--- src/rtl/rot_shift_pipe_if.sv ---
// Beat-level handshake bundle for rot_shift_pipe: input beat with per-beat
// cipher controls, and the transformed output beat with its alpha mask.
interface rot_shift_pipe_if #(
  parameter int LANES = 4
);
  logic                 in_valid;
  logic                 in_ready;
  logic [8*LANES-1:0]   din;
  logic                 mode;
  logic                 shift_en;
  logic [4:0]           shift_amt;
  logic [2:0]           rot_freq;
  logic                 restart;
  logic                 out_valid;
  logic                 out_ready;
  logic [8*LANES-1:0]   dout;
  logic [LANES-1:0]     alpha_mask;

  modport master (
    output in_valid, din, mode, shift_en, shift_amt, rot_freq, restart, out_ready,
    input  in_ready, out_valid, dout, alpha_mask
  );

  modport slave (
    input  in_valid, din, mode, shift_en, shift_amt, rot_freq, restart, out_ready,
    output in_ready, out_valid, dout, alpha_mask
  );
endinterface

--- src/rtl/rot_shift_pipe.sv ---
// Per-lane Caesar rotation of ASCII beats, 1-cycle latency, output register + skid.
// Key rotation (beat_cnt/offset) is built only when ROT_SHIFT_KEY_ROTATE_EN is defined.
module rot_shift_pipe #(
  parameter int LANES = 4
) (
  input  logic           clk,
  input  logic           rst,
  rot_shift_pipe_if.slave bus
);
  localparam int DATA_W = 8 * LANES;

  function automatic logic [4:0] mod26(input logic [5:0] v);
    return (v >= 6'd26) ? 5'(v - 6'd26) : v[4:0];
  endfunction

  function automatic logic is_alpha(input logic [7:0] c);
    return ((c >= 8'd65) && (c <= 8'd90)) || ((c >= 8'd97) && (c <= 8'd122));
  endfunction

  // Caller guarantees c is a letter; the result wraps within the letter's case.
  function automatic logic [7:0] rot_char(input logic [7:0] c, input logic [4:0] eff,
                                          input logic dec);
    logic [7:0]        base;
    logic signed [6:0] idx;
    logic signed [6:0] s;
    logic [6:0]        s_u;
    base = (c >= 8'd97) ? 8'd97 : 8'd65;
    idx  = signed'(7'(c - base));
    s    = dec ? (idx - signed'({2'b00, eff})) : (idx + signed'({2'b00, eff}));
    if (s < 7'sd0)
      s = s + 7'sd26;
    else if (s >= 7'sd26)
      s = s - 7'sd26;
    s_u = 7'(s);
    return base + {1'b0, s_u};
  endfunction

  logic              in_ready_q;
  logic              accept;
  logic              out_xfer;
  logic [4:0]        cur_off;
  logic [4:0]        eff_p0;
  logic [DATA_W-1:0] data_p0;
  logic [LANES-1:0]  mask_p0;
  logic [DATA_W-1:0] data_p1;
  logic [LANES-1:0]  mask_p1;
  logic              vld_p1;
  logic [DATA_W-1:0] skid_data_p1;
  logic [LANES-1:0]  skid_mask_p1;
  logic              skid_vld_p1;

  assign accept   = bus.in_valid & in_ready_q;
  assign out_xfer = vld_p1 & bus.out_ready;

`ifdef ROT_SHIFT_KEY_ROTATE_EN
  logic [2:0] beat_cnt;
  logic [4:0] offset;
  logic [2:0] cnt_inc;

  // A beat accepted alongside restart already sees the cleared offset.
  assign cur_off = bus.restart ? 5'd0 : offset;
  assign cnt_inc = beat_cnt + 3'd1;

  always_ff @(posedge clk or negedge rst) begin
    if (!rst) begin
      beat_cnt <= 3'd0;
      offset   <= 5'd0;
    end else if (bus.restart) begin
      beat_cnt <= 3'd0;
      offset   <= 5'd0;
    end else if (accept && (bus.rot_freq != 3'd0)) begin
      if (cnt_inc == bus.rot_freq) begin
        beat_cnt <= 3'd0;
        offset   <= (offset == 5'd25) ? 5'd0 : offset + 5'd1;
      end else begin
        beat_cnt <= cnt_inc;
      end
    end
  end
`else
  logic unused_rot;
  assign cur_off    = 5'd0;
  assign unused_rot = ^{bus.rot_freq, bus.restart};
`endif

  // Stage p0: classify and rotate each lane combinationally from the input beat
  assign eff_p0 = mod26({1'b0, mod26({1'b0, bus.shift_amt})} + {1'b0, cur_off});

  always_comb begin
    data_p0 = bus.din;
    mask_p0 = '0;
    for (int i = 0; i < LANES; i++) begin
      if (bus.shift_en && is_alpha(bus.din[8*i +: 8])) begin
        data_p0[8*i +: 8] = rot_char(bus.din[8*i +: 8], eff_p0, bus.mode);
        mask_p0[i]        = 1'b1;
      end
    end
  end

  // Stage p1: output register backed by a one-entry skid register
  always_ff @(posedge clk or negedge rst) begin
    if (!rst) begin
      data_p1      <= '0;
      mask_p1      <= '0;
      vld_p1       <= 1'b0;
      skid_data_p1 <= '0;
      skid_mask_p1 <= '0;
      skid_vld_p1  <= 1'b0;
      in_ready_q   <= 1'b0;
    end else if (skid_vld_p1) begin
      if (out_xfer) begin
        data_p1     <= skid_data_p1;
        mask_p1     <= skid_mask_p1;
        skid_vld_p1 <= 1'b0;
        in_ready_q  <= 1'b1;
      end
    end else if (accept) begin
      if (!vld_p1 || out_xfer) begin
        data_p1    <= data_p0;
        mask_p1    <= mask_p0;
        vld_p1     <= 1'b1;
        in_ready_q <= 1'b1;
      end else begin
        skid_data_p1 <= data_p0;
        skid_mask_p1 <= mask_p0;
        skid_vld_p1  <= 1'b1;
        in_ready_q   <= 1'b0;
      end
    end else begin
      if (out_xfer)
        vld_p1 <= 1'b0;
      in_ready_q <= 1'b1;
    end
  end

  assign bus.in_ready   = in_ready_q;
  assign bus.out_valid  = vld_p1;
  assign bus.dout       = data_p1;
  assign bus.alpha_mask = mask_p1;
endmodule
--- src/flat_wrapper.sv ---
// flat-port wrapper written by rule: the top's interface ports become plain ports
module rot_shift_pipe_flat 
#(
  parameter int LANES = 4
)
  (clk, rst, bus_in_valid, bus_din, bus_mode, bus_shift_en, bus_shift_amt, bus_rot_freq, bus_restart, bus_out_ready, bus_in_ready, bus_out_valid, bus_dout, bus_alpha_mask);
  rot_shift_pipe_if #(.LANES(LANES)) bus_i ();
  input  logic clk;
  input  logic rst;
  input wire logic [$bits(bus_i.in_valid)-1:0] bus_in_valid;
  input wire logic [$bits(bus_i.din)-1:0] bus_din;
  input wire logic [$bits(bus_i.mode)-1:0] bus_mode;
  input wire logic [$bits(bus_i.shift_en)-1:0] bus_shift_en;
  input wire logic [$bits(bus_i.shift_amt)-1:0] bus_shift_amt;
  input wire logic [$bits(bus_i.rot_freq)-1:0] bus_rot_freq;
  input wire logic [$bits(bus_i.restart)-1:0] bus_restart;
  input wire logic [$bits(bus_i.out_ready)-1:0] bus_out_ready;
  output wire logic [$bits(bus_i.in_ready)-1:0] bus_in_ready;
  output wire logic [$bits(bus_i.out_valid)-1:0] bus_out_valid;
  output wire logic [$bits(bus_i.dout)-1:0] bus_dout;
  output wire logic [$bits(bus_i.alpha_mask)-1:0] bus_alpha_mask;
  assign bus_i.in_valid = bus_in_valid;
  assign bus_i.din = bus_din;
  assign bus_i.mode = bus_mode;
  assign bus_i.shift_en = bus_shift_en;
  assign bus_i.shift_amt = bus_shift_amt;
  assign bus_i.rot_freq = bus_rot_freq;
  assign bus_i.restart = bus_restart;
  assign bus_i.out_ready = bus_out_ready;
  assign bus_in_ready = bus_i.in_ready;
  assign bus_out_valid = bus_i.out_valid;
  assign bus_dout = bus_i.dout;
  assign bus_alpha_mask = bus_i.alpha_mask;
  rot_shift_pipe #(.LANES(LANES)) u_core (.clk(clk), .rst(rst), .bus(bus_i));
endmodule
--- config.mk ---
export PLATFORM = ihp-sg13g2
export DESIGN_NAME = rot_shift_pipe_flat
export DESIGN_NICKNAME = d
export VERILOG_FILES = /design/src/rtl/rot_shift_pipe_if.sv /design/src/rtl/rot_shift_pipe.sv /design/src/flat_wrapper.sv
export SDC_FILE = /design/constraint.sdc
export NUM_CORES = 1
export LEC_CHECK = 0
export ABC_AREA = 1
export BUFFER_PORTS_ARGS = -buffer_cell sg13g2_buf_2
export CORE_MARGIN = 20
export CORE_UTILIZATION = 34
export DETAILED_ROUTE_END_ITERATION = 8
export GPL_TIMING_DRIVEN = 0
export PLACE_DENSITY = 0.57
export REMOVE_ABC_BUFFERS = 1
export SETUP_SLACK_MARGIN = 0.2
export SLEW_MARGIN = 20
export SYNTH_ARGS = -nofsm -noshare
export SYNTH_HDL_FRONTEND = slang
export SYNTH_SLANG_ARGS = --single-unit
export TNS_END_PERCENT = 5
--- constraint.sdc ---
create_clock -name clk -period 2.3 [get_ports clk]
set_input_delay 0.115 -clock clk [delete_from_list [all_inputs] [get_ports clk]]
set_output_delay 0.115 -clock clk [all_outputs]
set_load 0.02 [all_outputs]
# --- After elaboration in Yosys (flattened, before gate mapping) ---
# Index checks and enable logic that the tools add are counted.
word_totals:
  register_bits: 75
  out_inout_bits: 38
  wordCells: 138
op_classes:
  add_sub_neg: 26
  n_lt_le_gt_ge: 26
  n_eq_ne: 2
  mux: 49
  bitwise_logic: 4
  n_reduce_logical: 24
op_table:
  columns: ["cell", "count"]
  rows:
  - ["32-bit 2-to-1 mux", 4]
  - ["7-bit 2-to-1 mux", 16]
  - ["8-bit by 7-bit greater-or-equal comparator with 1-bit output (second input constant)", 8]
  - ["8-bit by 7-bit <= comparator with 1-bit output (second input constant)", 8]
  - ["8-bit by 7-bit adder with 8-bit output", 4]
  - ["8-bit 2-to-1 mux", 4]
  - ["7-bit by 6-bit adder with 7-bit output", 4]
  - ["7-bit by 6-bit adder with 7-bit output (second input constant)", 4]
  - ["7-bit by 6-bit greater-or-equal comparator with 1-bit output (second input constant)", 4]
  - ["7-bit by 1-bit < comparator with 1-bit output (second input constant)", 4]
  - ["7-bit by 6-bit subtractor with 7-bit output", 4]
  - ["7-bit by 6-bit subtractor with 7-bit output (second input constant)", 4]
  - ["7-bit subtractor", 4]
  - ["6-bit 2-to-1 mux", 4]
  - ["4-bit 2-to-1 mux", 4]
  - ["1-bit 2-to-1 mux", 15]
  - ["1-bit logical AND", 12]
  - ["5-bit greater-or-equal comparator (second input constant)", 2]
  - ["5-bit 2-to-1 mux", 2]
  - ["5-bit subtractor (second input constant)", 2]
  - ["3-bit AND reduction", 3]
  - ["2-bit nonzero test", 3]
  - ["1-bit logical OR", 5]
  - ["1-bit AND", 2]
  - ["other kinds (4)", 5]

# --- Longest topological paths before layout ---
# Gate-level depths: netlist of the first run.
depth:
  word_depth: 15
  mapped_depth: 28
  ltp_nobuf: 28

# --- Least setup slack after synthesis of the first run ---
# Ideal clock, no wire load.
synth_timing:
  kind: "input -> register"
  start: "input port bus_shift_amt[0]"
  end: "register u_core.data_p1[11] (netlist: u_core.bus.dout[11])"
  arrival_time_ns: 1.961
  t_required_ns: 2.181
  slack_ns: 0.220
  cell_stages: 24
  n_path_buf: 1
  cell_sequence: "buf_8 -> nand2_2 -> nand3_1 -> nor2_2 -> nor2_2 -> xnor2_1 -> xnor2_1 -> nand2_1 -> nand2_2 -> nand2_2 -> nand2_2 -> nand2_2 -> nand2_2 -> xnor2_1 -> nor2b_1 -> xnor2_1 -> nor2_2 -> nand2_2 -> nand2_2 -> nand2_2 -> nand2_2 -> nand3_1 -> nand2b_1 -> nand2_2"
synth_via:
  elab_chain_len: 15
  elab_cells_between_ends: 21
synth_lines:
  columns: ["item", "line_no", "rtl"]
  rows:
  - ["start, declared", "flat_wrapper.sv:14", "input wire logic [$bits(bus_i.shift_amt)-1:0] bus_shift_amt;"]
  - ["5-bit subtractor or 5-bit greater-or-equal comparator (tied branches)", "rot_shift_pipe.sv:13", "return (v >= 6'd26) ? 5'(v - 6'd26) : v[4:0];"]
  - ["5-bit 2-to-1 mux *", "rot_shift_pipe.sv:13", null]
  - ["5-bit subtractor or 5-bit greater-or-equal comparator (tied branches)", "rot_shift_pipe.sv:13", null]
  - ["5-bit 2-to-1 mux *", "rot_shift_pipe.sv:13", null]
  - ["7-bit by 6-bit adder with 7-bit output or 7-bit by 6-bit subtractor with 7-bit output (tied branches)", "rot_shift_pipe.sv:29", "s = dec ? (idx - signed'({2'b00, eff})) : (idx + signed'({2'b00, eff}));"]
  - ["7-bit 2-to-1 mux *", "rot_shift_pipe.sv:29", null]
  - ["7-bit by 6-bit subtractor with 7-bit output or 7-bit by 6-bit greater-or-equal comparator with 1-bit output (tied branches)", "rot_shift_pipe.sv:33, rot_shift_pipe.sv:32", null]
  - ["7-bit 2-to-1 mux", "rot_shift_pipe.sv:32", "else if (s >= 7'sd26)"]
  - ["7-bit 2-to-1 mux *", "rot_shift_pipe.sv:30", "if (s < 7'sd0)"]
  - ["7-bit 2-to-1 mux *", "rot_shift_pipe.sv:93", "if (bus.shift_en && is_alpha(bus.din[8*i +: 8])) begin"]
  - ["8-bit by 7-bit adder with 8-bit output *", "rot_shift_pipe.sv:35", "return base + {1'b0, s_u};"]
  - ["8-bit 2-to-1 mux *", "rot_shift_pipe.sv:93", null]
  - ["32-bit 2-to-1 mux *", "rot_shift_pipe.sv:118", "if (!vld_p1 || out_xfer) begin"]
  - ["32-bit 2-to-1 mux *", "rot_shift_pipe.sv:117", "end else if (accept) begin"]
  - ["32-bit 2-to-1 mux *", "rot_shift_pipe.sv:110", "end else if (skid_vld_p1) begin"]
  - ["end signal, assigned", "rot_shift_pipe.sv:112", "data_p1 <= skid_data_p1;"]
  - ["end signal, assigned", "rot_shift_pipe.sv:119", "data_p1 <= data_p0;"]
  - ["end, declared", "rot_shift_pipe.sv:45", "logic [DATA_W-1:0] data_p1;"]
# Every way passes the cells marked *; elsewhere a longest branch is shown, timed or not. The select of a mux whose other input is x is not followed.
# A chain may end at the register's enable or synchronous reset.

# --- Worst setup path after layout of the first run ---
layout_timing:
  start: "input port bus_shift_amt[1]"
  end: "register u_core.data_p1[20] (netlist: u_core.bus.dout[20])"
# The elaborated chain is that of the path after synthesis.

==> results of run 1 <==
## synthesized netlist by cell type
cell type / number
sg13g2_inv_4: 1
sg13g2_nor2_1: 76
sg13g2_buf_1: 20
sg13g2_a21oi_1: 66
sg13g2_inv_2: 1
sg13g2_xor2_1: 14
sg13g2_nand4_1: 1
sg13g2_and2_1: 6
sg13g2_inv_1: 105
sg13g2_nor3_1: 1
sg13g2_nor2_2: 11
sg13g2_a22oi_1: 9
sg13g2_xnor2_1: 57
sg13g2_nor2b_2: 1
sg13g2_nor2b_1: 10
sg13g2_nand2_2: 35
sg13g2_buf_4: 1
sg13g2_nand3b_1: 5
sg13g2_nor4_1: 4
sg13g2_nand3_1: 33
sg13g2_mux2_1: 15
sg13g2_buf_2: 2
sg13g2_dfrbpq_1: 75
sg13g2_o21ai_1: 64
sg13g2_a21o_1: 1
sg13g2_nand2b_1: 20
sg13g2_nand2_1: 187
sg13g2_a21oi_2: 1
sg13g2_buf_8: 2
## cells by family after synthesis
logic type | after synthesis | synth area share, %
and+or+nand+nor | 390 | 30.9
xor gates and xnor gates | 71 | 10.0
muxes | 15 | 2.65
DFF | 75 | 35.8
AOI/OAI and AO/OA | 141 | 12.7
buffers and inverters | 132 | 7.93
## flip-flops by register name, indices dropped and copies added, names as in the netlist
register               cells
u_core.bus.dout           32
u_core.skid_data_p1       32
u_core.bus.alpha_mask      4
u_core.skid_mask_p1        4
u_core.bus.in_ready        1
u_core.bus.out_valid       1
u_core.skid_vld_p1         1
## where the power goes
| part | internal (mW) | switching [mW] |
|---|---|---|
| Clock | 1.05 | 0.463 |
| Sequential | 2.66 | 0.184 |
| Combinational | 1.12 | 1.56 |
| Total | 4.83 | 2.20 |
## metal layers
metal	up-vias	global-route usage, %	part of all wire [%]
Metal5	-	0	0.021
Metal4	4	0	1.1
Metal3	52	11.3	44
Metal2	2421	16.9	55
Metal1	3006	-	-
## how the worst min path moves through the flow
stage | from | endpoint | slack, ns | depth (start not counted)
floorplan | rst | u_core.bus.alpha_mask[0] | 0.21 | 0
global placement | u_core.bus.dout[25] | u_core.bus.dout[25] | 0.28 | 2
detailed placement | u_core.bus.dout[17] | u_core.bus.dout[17] | 0.28 | 2
CTS | bus_din[5] | u_core.skid_data_p1[5] | 0.007 | 3
global route | bus_din[23] | u_core.skid_data_p1[23] | 0.02 | 3
finish | bus_din[5] | u_core.skid_data_p1[5] | 0.02 | 3
## stage by stage
step                setup slack [ns]  total power, mW
floorplan                     -0.732             4.49
global placement               -2.76             5.23
detailed placement            -0.773             5.32
CTS                            0.188             6.96
global route                  0.0895             7.49
finish                         0.254             7.03
## tightest hold or removal path, delay by kind of cell
family	cells	cell delay, ns
buffers and inverters	2	0.12
AO/OA/AOI/OAI	1	0.05
## area by class of cell
type / count / share of cell area, %
Multi-Input combinational cell: 617 / 46.6
Sequential cell: 75 / 28.8
Timing Repair Buffer: 181 / 13.7
Clock buffer: 17 / 5.87
Inverter: 107 / 4.75
Clock inverter: 5 / 0.213
## timing repair
action                     CTS  global route
pin swaps                    7            48
setup buffers               14            34
resized for setup           29            61
cloned                       0             0
hold buffers                 1             0
hold endpoints to repair     1             0
setup endpoints to repair   72            43
==> flow_results.org, run 1 <==
** Layout
- 0 antenna diodes ended up in the layout.
- Cells with a size suffix above 1 make up 21.8% of the layout.
- Register cell area after layout :: 3670 um^2
- Commonest non-fill, non-tap cell in the layout :: sg13g2_nand2_1
- Post-route cell area :: around 13,000 um^2
- Post-layout utilization of the core :: 43.3%
- P&R area growth vs syn :: 24.2%
- After filler insertion, the fill cell instance count of the layout stands at roughly 1,900.
- Leaving out fill and tap cells, the most frequent cells in the layout are 164 x sg13g2_nand2_1, 107 x sg13g2_inv_1, 85 x sg13g2_buf_2, 77 x sg13g2_buf_1, 75 x sg13g2_dfrbpq_1.
- Area occupied by multi-input gates :: about 6000 um^2
- The finished layout holds about 1,000 standard cells, fillers aside.
- Net count reported at finish :: 1,046

** Floorplan
- Number of standard-cell rows in the floorplan :: 45
- The core region is 29,500 um^2.
- Die Width :: ~210 um
- From bottom edge to top edge, the die measures around 210 um.
- Pin placement for this block handled 85 I/O pins.
- Full die area :: 45,700 um^2
- For this configuration, the core starts out at a cell density of 34.8%.
- Tap insertion was completed with 0 tapcells.

** Timing
- Setup repair after global routing could not meet its margin everywhere.
- For the pin with the worst max-slew slack, the measured transition is ~0.27 ns.
- The final critical path takes up 88.9% of the cycle.
- Setup total negative slack on the finished layout was measured at 0 ns.
- Counting I/O delays and the setup requirement, the final critical path takes 2.05 ns.
- The number of hold-slack violations in the final timing report came to 0.
- Final Slew Violations :: 0
- Final hold slack :: 0.0209 ns
- Top achievable clock speed :: between 400 and 500 MHz
- Max-Slew Margin vs Limit :: approximately nine tenths
- Post-Route Skew :: 0.00931 ns
- Max-fanout violation count :: 1
- Final setup violation count :: 0

** Critical path
- In this run the worst setup path terminates at u_core.bus.dout[20].
- In this run the worst path has a maximum fanout of 6.
- The cell family contributing the most delay on the critical path is simple AND/OR/NAND/NOR gates.
- The setup path with the least slack is of type in2reg.
- Across all register-to-register paths, the minimum setup slack is 0.27 ns.
- Number of stages on the worst setup path :: 27
- STA classifies the critical path startpoint as an input pin.
- Critical Path RT :: 2.49 ns
- Crit path from :: bus_shift_amt[1]
- For this design, the slowest cell found on the critical path is sg13g2_buf_4.
- Buffering stage count on the worst path with inverters included :: 5
- Worst Reg2Reg Path Length in Cells :: 15
- Worst path arrival time :: 2.24 ns
- Most numerous cell on the critical path :: sg13g2_nand2_1
- The worst setup path is captured at a flip-flop.
- In this run the critical register-to-register path is captured at u_core.skid_mask_p1[2].
- The largest single stage delay on the critical path is 0.15 ns.
- In this run the critical register-to-register path is launched from u_core.skid_vld_p1.

** Logic synthesis
- Of all cell types, the one taking the most synthesized area is sg13g2_dfrbpq_1.
- Synthesized area divided by synthesized cell count :: 12.5 um^2
- Number of flip-flops and latches in the synthesized netlist :: 75
- The mapped netlist covers 10,300 um^2.
- The share of synthesized area in the top cell type comes to between 30 and 40%.
- By area the synthesized netlist is led by sg13g2_dfrbpq_1 36%, sg13g2_nand2_1 13%, sg13g2_xnor2_1 8.1%.
- Yosys synthesis warning count :: 1
- Cell count after synthesis :: 824
- The synthesized netlist contains 29 unique library cells.
- Sequential cells were found to cover 35.8% of the synthesized design area.

** Route
- Wire segments on Metal4 add up to 247 um in the final route.
- In the routed layout, each cell is associated on average with a via count of 5.47.
- After detailed routing, the average wire length per cell comes to 23.4 um.
- For this run, design rule violations remaining after detail routing come to 0.
- Total via count after detailed routing :: 5,483
- Post-detailed-routing wire length :: 23,500 um
- The first detailed-routing pass took 4 iterations.
- The detail route stage leaves a number of antenna-violating nets equal to 0.
- Routed Metal3 length :: 10,200 um
- Routed length on Metal2 :: 13,000 um
- For this block, the initial DRC count from the detailed router was 178.

** Global routing
- The via count of the first global-routing pass is 5,621.
- Initial antenna violation count :: 0
- Entering global routing, the biggest net connects 17 pins.
- Sum of overflow across all layers after global routing :: 0
- Global-route wire length before repair :: approximately 36,000 um
- Global routing used 6.92% of the available tracks across all layers.

** Place
- At the end of routability-driven placement, the weighted congestion stood at 0.496.
- Placed inst area :: ~11,000 um^2
- Detailed placer's ending HPWL :: 18,300 um
- Count of buffers inserted at the top-level ports :: 80
- Instance count after placement with tap cells included :: 931

** Power
- Maximum VDD drop :: 9.21 mV
- Summed over all cells, the static leakage comes to 1110 nW.
- In this run the power density over the cells is approximately 550 nW/um^2.

** Clocking
- Number of buffers created by CTS :: 17
- CTS Sinks :: 75
- Cell at the root of the clock tree :: sg13g2_buf_8
- After clock tree synthesis, the clock-pin slew on the worst setup and hold paths is 0.03 ns.
- The clock tree synthesis step divided the H-tree into 4 levels.
- Clock tree from TritonCTS :: built
- Clock latency on the worst-skew pair :: 0.30 ns
- The clock passes through at most 2 buffers.

** Job
- Across the run, the number of max-cap violations was 0.

** Status
- Failing checks :: fanout limit
- Outcome :: complete, but fails checks

** Worst hold path
- In this run the worst hold path is classified as in2reg.
No activity file was read; power rests on OpenSTA's default activity.
==> run 2, diff against run 1 <==
--- a/config.mk
+++ b/config.mk
@@ -5,13 +5,13 @@
 export SDC_FILE = /design/constraint.sdc
 export NUM_CORES = 1
 export LEC_CHECK = 0
-export ABC_AREA = 1
 export BUFFER_PORTS_ARGS = -buffer_cell sg13g2_buf_2
 export CORE_MARGIN = 20
 export CORE_UTILIZATION = 34
+export CTS_BUF_LIST = sg13g2_buf_4 sg13g2_buf_8
 export DETAILED_ROUTE_END_ITERATION = 8
 export GPL_TIMING_DRIVEN = 0
-export PLACE_DENSITY = 0.57
+export PLACE_DENSITY = 0.55
 export REMOVE_ABC_BUFFERS = 1
 export SETUP_SLACK_MARGIN = 0.2
 export SLEW_MARGIN = 20
==> run 2 against run 1 <==
  * The run ends with fanout limit, setup timing unresolved
  * Synthesized cell count rose by 36%
  * Worst setup slack worse by 0.49 ns
  * Routed wire length rose by 59%
  * Clock skew decreased by 0.0022 ns
  * Clock power is 38% lower
  * Critical path depth fell by 8
  * Cell count rose by 32%
  * Maximum frequency down 19%
  * Sequential power decreased by 39%
  * First-iteration DRC count rose to 2.7 times the previous value
  * Global-route usage up 1.3 points
  * Largest cell class unchanged
  * Largest power group unchanged
==> flow_results.org, run 2 <==
** Layout
- Net count reported at finish :: approximately 1,400
- Most used cells in the layout excluding fill and tap cells :: 142 x sg13g2_buf_1, 122 x sg13g2_buf_2, 117 x sg13g2_o21ai_1, 100 x sg13g2_nand2_1, 89 x sg13g2_nor2_1
- Fraction of final layout cells with drive strength greater than 1 :: 17.2%
- Once layout is done, the placed cells without fillers occupy 16,600 um^2.
- Final antenna diode count :: 0
- Commonest non-fill, non-tap cell in the layout :: sg13g2_buf_1
- P&R area growth vs syn :: 18.1%

** Clocking
- The H-tree was split into 4 levels.
- In this run the clock root is driven by a sg13g2_buf_8.
- Buffer depth of the longest clock path :: 2
- TritonCTS created 17 clock buffers.
- CTS Sinks :: 75
- Clock tree from TritonCTS :: built
- Clock latency on the worst-skew pair :: 0.23 ns
- Number of hold buffers added after CTS :: 0
- Clock-pin slew on the worst setup and hold paths :: 0.03 ns

** Global routing
- The number of antenna violations at the first check in global routing is 0.
- Global router's overall resource usage :: 8.27%
- Pin count of the biggest net entering global routing :: 17
- The via count of the first global-routing pass was 8,495.
- The first global-routing pass estimated roughly 57,000 um of wire.
- Global routing finished with a remaining overflow of 0.

** Critical path
- Crit Reg-Reg Endpoint :: u_core.bus.dout[25]
- In this run the worst path has a maximum fanout of 5.
- The worst setup path is of the in2reg kind.
- Counting cells, the worst reg-to-reg path comes to 15.
- Startpoint of the worst-slack reg-to-reg timing path :: u_core.skid_vld_p1
- Setup crit start kind :: input pin
- Setup slack of the worst register-to-register path :: roughly 0.090 ns
- The worst setup path is captured at a flip-flop.
- Critical Path RT :: 2.42 ns
- Data on the critical path arrives at its endpoint at between 2 and 3 ns.

** Timing
- Setup violations remaining at the end of the flow were counted as 30.
- The number of hold-slack violations in the final timing report is 0.
- Slew at the pin closest to its max-slew limit :: ~0.57 ns
- Accumulated negative setup slack :: -4.34 ns
- Setup repair after global routing could not meet its margin everywhere.
- Top achievable clock speed :: 395 MHz
- Max-Slew Margin vs Limit :: 77.1%
- Final critical-path share of the clock period :: 110%
- Across the routed clock network, the largest skew measured is 0.00706 ns.
- Final critical path time including I/O delays and setup :: between 2 and 3 ns
- Final Slew Violations :: 0
- The number of max-fanout violations in the final report was 1.
- After layout, the worst setup slack is -0.233 ns.

** Logic synthesis
- Sequential fraction of the synthesis area :: between 20% and 30%
- Cell count after synthesis :: 1,123
- Proportion of netlist area held by the largest area contributor :: 26.2%
- Yosys attributes the largest share of cell area to sg13g2_dfrbpq_1 26%, sg13g2_o21ai_1 7.6%, sg13g2_a21oi_1 5.8%.
- The most common cell in the synthesized netlist is sg13g2_o21ai_1.
- Leading area contributor after synthesis :: sg13g2_dfrbpq_1
- In the synthesized netlist the dominant register cell turns out to be sg13g2_dfrbpq_1.
- A synthesized cell averages 12.5 um^2.
- Synth cell types :: 37
- Parity-gate share of the synthesized area counting xor and xnor cells :: under 10%
- By area, the combinational part of the netlist is dominated by simple AND/OR/NAND/NOR gates.
- Area fraction in and, or, nand and nor cells after synthesis :: about a third
- For this run, the number of Yosys warnings is 1.
- Post-synthesis compound-gate area fraction :: 21.6%
- Summing every instance area after synthesis gives 14,000 um^2.
- Most used standard cells in the synthesized netlist :: 117 x sg13g2_o21ai_1, 102 x sg13g2_nand2_1, 98 x sg13g2_nor2_1
- Number of flip-flops and latches in the synthesized netlist :: 75
- Multiplexer cells account for 4.41% of the synthesized area.

** Floorplan
- Tap Cells :: 0
- Full die area :: around 59,000 um^2
- The core region is 40,600 um^2.
- 85 I/O pins were placed.
- Initial core utilization :: 34.6%
- After floorplanning, the core was divided into 53 placement rows.
- The die is 243 um wide.
- Measured along the y axis, the die boundary spans 243 um.

** Place
- Placed inst area :: 14,500 um^2
- Prior to clock tree synthesis, the placed netlist has a worst setup slack of -1.69 ns.
- Detailed placer's ending HPWL :: around 28,000 um
- In this run the tool buffered the top-level ports with 80 buffer cells.
- Routability-driven placement finished with a final weighted congestion of 0.468.

** Route
- Summed over all layers, the routed wires come to 37,300 um.
- Number of remaining DRC errors :: 0
- Using the TritonRoute via totals, the vias-per-cell ratio works out to 6.56.
- Total via count after detailed routing :: 8,688
- The first detailed-routing pass ran for 5 iterations.
- In this run the remaining antenna-violating nets after routing total 0.
- Drt first-iter violations :: 482
- Dividing the detail-routed wire length by the instance count gives 28.1 um.

** Worst hold path
- The worst hold path terminates at u_core.skid_data_p1[14].
- Along the worst hold path, the cell count comes to 2.
- The startpoint identified for the worst hold timing path is bus_din[14].
- The path class of the tightest hold or removal check is in2reg.

** Status
- Outcome :: complete, but fails checks
- The final reports fail on fanout limit, setup timing.

** Power
- Power per Cell Area :: roughly 240 nW/um^2
- Summed over all cells, the static leakage comes to 1570 nW.
- Maximum VDD drop :: roughly 7.5 mV

** Job
- Max-cap violations in this run came to 0.
## run 2: cell families after synthesis
logic type	Yosys count
flops	75
xor+xnor	62
compound gates	295
buf+inv	172
simple gates	485
mux	34
## run 2: worst max path at each step
stage | from | to | slack [ns] | depth (start not counted)
floorplan | bus_shift_amt[3] | u_core.bus.dout[4] | -0.32 | 13
global placement | u_core.skid_vld_p1 | u_core.bus.dout[2] | -1.66 | 6
detailed placement | bus_shift_amt[0] | u_core.bus.dout[2] | -1.69 | 18
CTS | bus_shift_amt[3] | u_core.bus.dout[3] | -0.18 | 23
global route | bus_shift_amt[3] | u_core.skid_data_p1[10] | -0.38 | 20
finish | bus_shift_amt[3] | u_core.bus.dout[4] | -0.23 | 19
## run 2: worst max-delay path, cell delays in order
cell and delay, ns:
sg13g2_buf_16 0.05, sg13g2_buf_16 0.06, sg13g2_buf_16 0.06, sg13g2_and2_2 0.13, sg13g2_mux2_1 0.21, sg13g2_buf_8 0.10, sg13g2_a221oi_1 0.18, sg13g2_and2_1 0.15
sg13g2_a221oi_1 0.08, sg13g2_buf_2 0.11, sg13g2_buf_1 0.10, sg13g2_a221oi_1 0.22, sg13g2_a21o_1 0.22, sg13g2_a21oi_2 0.12, sg13g2_a221oi_1 0.17, sg13g2_mux2_1 0.15
sg13g2_mux2_2 0.21, sg13g2_or4_1 0.19, sg13g2_nand4_1 0.05
## run 2: layout make-up
class | instances | area (um^2)
multi-input combinational | 876 | 9150
inverter | 50 | 278
timing repair buffer | 301 | 3030
sequential | 75 | 3670
clock inverter | 5 | 27.2
fill | 2654 | 24000
clock buffer | 17 | 401
## run 2: power by group
part,switching [mW],total (mW),internal (mW)
registers,0,1.73,1.73
clock network,0.393,0.938,0.544
logic,0.747,1.35,0.604
total,1.14,4.02,2.88
## run 2: routing by layer
layer   part of all wire (%)  wire length [um]  GRT usage [%]  vias up
Metal1                     -                 -              -     4364
Metal2                    51             18900           20.1     4021
Metal3                    45             16700           13.5      300
Metal4                   4.4              1640          0.170        3
Metal5                 0.075                28              0        -
## run 2: what timing repair did
| action | in CTS | in global routing |
|---|---|---|
| endpoints found under the setup margin | 73 | 55 |
| gates resized for setup | 126 | 21 |
| pin swaps | 84 | 34 |
| setup buffers | 95 | 21 |
## run 2: stage by stage
stage / utilization (%) / power, mW / instances / hold slack, ns
floorplan: - / 2.54 / 1001 / 0.212
global placement: 33.7 / 2.81 / 1081 / 0.270
detailed placement: 35.6 / 2.85 / 1186 / 0.275
CTS: 40.2 / 3.97 / 1303 / 0.0751
global route: 40.8 / 4.21 / 1324 / 0.0604
finish: 40.8 / 4.02 / 1324 / 0.0958
==> run 3, diff against run 2 <==
--- a/config.mk
+++ b/config.mk
@@ -10,10 +10,9 @@
 export CORE_UTILIZATION = 34
 export CTS_BUF_LIST = sg13g2_buf_4 sg13g2_buf_8
 export DETAILED_ROUTE_END_ITERATION = 8
-export GPL_TIMING_DRIVEN = 0
 export PLACE_DENSITY = 0.55
 export REMOVE_ABC_BUFFERS = 1
-export SETUP_SLACK_MARGIN = 0.2
+export SETUP_SLACK_MARGIN = 0.1
 export SLEW_MARGIN = 20
 export SYNTH_ARGS = -nofsm -noshare
 export SYNTH_HDL_FRONTEND = slang
==> run 3 against run 2 <==
  * The flow still finishes with violations (fanout limit, setup timing)
  * First-iteration DRC count decreased by 10%
  * Largest power group unchanged
  * Sequential power about the same
  * Largest cell class unchanged
  * Cell count increased by 11%
  * Count of clock-buffer cells in the layout unchanged
  * Sequential share of layout area decreased by 1.1 points
  * Routed wire length decreased by 0.59%
  * Core utilization increased by 2.1 points
  * Die area unchanged
  * Highest routed layer is now Metal4
  * Global-route usage decreased by 0.062 points
  * Critical path depth increased by 2
==> flow_results.org, run 3 (same netlist as run 2, synthesis figures left out) <==
** Critical path
- Data arrives at the worst endpoint at 2.43 ns.
- Setup crit start kind :: input pin
- In this run the worst path has a maximum fanout of 8.
- The critical path in this run is classified as in2reg.
- Setup slack of the worst register-to-register path :: around 0.62 ns
- STA puts the critical path data required time at 2.43 ns.
- Critical path capture point type :: flip-flop

** Floorplan
- Die Y :: 243 um
- The die covers 59,100 um^2.
- After floorplanning, the core was divided into 53 placement rows.
- The core region is between 40,000 and 50,000 um^2.
- Tap Cells :: 0
- In this run the horizontal extent of the chip is 243 um.
- The initial utilization of the core area, before any placement, comes to 34.6%.
- Boundary pin count :: 85

** Layout
- Relative to the synthesized area, the layout overhead comes to 24.0%.
- Leaving out fill and tap cells, the most frequent cells in the layout are 306 x sg13g2_buf_1, 124 x sg13g2_buf_2, 117 x sg13g2_o21ai_1, 100 x sg13g2_nand2_1, 93 x sg13g2_nor2_1.
- The finished cells cover 17,400 um^2.
- The finished layout holds 1,476 standard cells, fillers aside.
- Leaving out fill and tap cells, the most frequent cell in the layout is sg13g2_buf_1.
- The number of antenna diodes in the final layout is 0.
- Net count reported at finish :: 1,520
- Fraction of final layout cells with drive strength greater than 1 :: 14.1%

** Clocking
- After clock tree synthesis, the clock-pin slew on the worst setup and hold paths is 0.03 ns.
- CTS Sinks :: 75
- No sink is reached through more buffers than the 2 on the longest clock path.
- Count of H-tree levels built during CTS :: 4
- TritonCTS created 17 clock buffers.
- Cell at the root of the clock tree :: sg13g2_buf_8
- TritonCTS built the clock tree.
- The number of hold buffers added after CTS was 0.
- Clock latency on the worst-skew pair :: 0.24 ns

** Timing
- The tightest hold path in the finished design has a slack of 0.112 ns.
- The final critical path takes up 100% of the cycle.
- Slew at the pin closest to its max-slew limit :: ~0.46 ns
- Number of hold violations in the final report :: 0
- Across all setup checks in the final design, the least slack found is -0.00300 ns.
- Max-Slew Margin vs Limit :: about four fifths
- The number of max-fanout violations in the final report came to 1.
- Setup violations remaining at the end of the flow were counted as 1.
- The final count of pins violating max slew came to 0.
- Setup repair after global routing could not meet its margin everywhere.
- Post-Route Skew :: 0.0125 ns
- For this run, the top clock speed supported by timing is 434 MHz.
- Final critical path time including I/O delays and setup :: 2.30 ns

** Global routing
- Sum of overflow across all layers after global routing :: 0
- The via count of the first global-routing pass is 8,977.
- The first global-routing pass estimated 57,600 um of wire.
- Entering global routing, the biggest net connects 17 pins.
- Global router's overall resource usage :: 8.21%
- Initial antenna violation count :: 0

** Route
- Drt first-iter violations :: 434
- Post-DR wirelength/cell :: 25.1 um
- Post-detailed-routing wire length :: 37,000 um
- DR vias/cell :: 6.08
- Drt pass-1 iters :: 4
- Remaining number of nets flagged by the antenna check after routing :: 0
- Number of remaining DRC errors :: 0
- Detailed routing inserted a total of 8,977 vias.

** Place
- Placed inst area :: ~16,000 um^2
- Routability congestion estimate from global placement :: ~0.48
- Buffers placed on the I/O ports in this run total 80.
- Prior to clock tree synthesis, the placed netlist has a worst setup slack of -0.441 ns.
- Instance count after placement with tap cells included :: 1,401
- After legalization and detailed placement, the total HPWL measured 30,000 um.

** Power
- Total power for the finished layout comes to 4.09 mW.
- IR analysis of the VDD net gives a maximum drop of 7.92 mV.
- Static leakage power :: 1510 nW
- In this run the power density over the cells is 235 nW/um^2.

** Worst hold path
- In this run the worst hold path is classified as in2reg.

** Status
- The checks that failed: fanout limit, setup timing.
- Outcome :: complete, but fails checks

** Job
- Max-cap violations in this run came to 0.
run 3: cell types whose count changed in the layout (fill, tap and decap cells not counted), moves of 2 or more:
cell           before  now
sg13g2_and3_1      17   19
sg13g2_and3_2       2    0
sg13g2_buf_1      142  306
sg13g2_buf_16       6    3
sg13g2_buf_2      122  124
sg13g2_buf_4       12    9
sg13g2_buf_8       36   28
sg13g2_nor2_1      89   93
sg13g2_nor2_2      11    7
sg13g2_nor3_1      31   34
sg13g2_nor3_2       9    6
sg13g2_nor4_1      11    9
sg13g2_nor4_2       7    9
run 3: worst paths after layout:
| check | from | endpoint | depth (start not counted) |
|---|---|---|---|
| max reg2reg | u_core.skid_vld_p1 | u_core.bus.dout[5] | 9 |
| max | bus_shift_amt[1] | u_core.skid_data_p1[10] | 21 |
| max in group asynchronous | rst | u_core.skid_data_p1[11] | 4 |
| min in group asynchronous | rst | u_core.bus.out_valid | 1 |
| min | bus_din[31] | u_core.skid_data_p1[31] | 2 |
| min reg2reg | u_core.bus.dout[21] | u_core.bus.dout[21] | 2 |
run 3: metrics by stage:
stage | util (%) | TNS (ns)
2_1_floorplan | - | -3.98
3_5_place_dp | 39.8 | -11.03
5_1_grt | 42.9 | -2.93
4_1_cts | 42.0 | 0
6_report | 42.9 | -0.00300
3_3_place_gp | 39.8 | -10.47
run 3: power by group:
| group | switching, mW | internal, mW | total, mW |
|---|---|---|---|
| clock network | 0.379 | 0.544 | 0.924 |
| logic | 0.772 | 0.665 | 1.44 |
| registers | 0 | 1.73 | 1.73 |
run 3: what timing repair did:
item	CTS	global route
setup endpoints to repair	32	32
gates resized for setup	41	34
setup buffers	34	19
pin swaps	50	63
gates cloned	0	0
run 3: critical path, cell delays in order:
cell and delay, ns:
sg13g2_buf_4 0.08, sg13g2_buf_2 0.09, sg13g2_nand2b_1 0.08, sg13g2_mux2_2 0.18, sg13g2_buf_8 0.10, sg13g2_buf_1 0.08, sg13g2_xnor2_1 0.10, sg13g2_a221oi_1 0.16
sg13g2_buf_2 0.13, sg13g2_buf_1 0.08, sg13g2_a21o_1 0.08, sg13g2_and2_1 0.13, sg13g2_or3_1 0.13, sg13g2_buf_1 0.08, sg13g2_nand4_1 0.13, sg13g2_and4_2 0.16
sg13g2_nand4_1 0.05, sg13g2_buf_2 0.09, sg13g2_a21o_1 0.11, sg13g2_nand4_1 0.14, sg13g2_mux2_1 0.14
run 3: per-layer routing:
| layer | vias up | wire length [um] | part of all wire (%) | global-route usage, % |
|---|---|---|---|---|
| Metal5 | - | 0 | 0 | 0 |
| Metal4 | 0 | 1040 | 2.8 | 0.0740 |
| Metal3 | 170 | 17100 | 46 | 13.9 |
| Metal2 | 4150 | 18900 | 51 | 19.5 |
| Metal1 | 4657 | - | - | - |
run 3: cell type report:
| type | instances | area, um^2 |
|---|---|---|
| sequential | 75 | 3670 |
| clock inverter | 5 | 27.2 |
| fill | 2663 | 23200 |
| timing repair buffer | 453 | 3870 |
| multi-input combinational | 876 | 9140 |
| inverter | 50 | 287 |
| clock buffer | 17 | 401 |
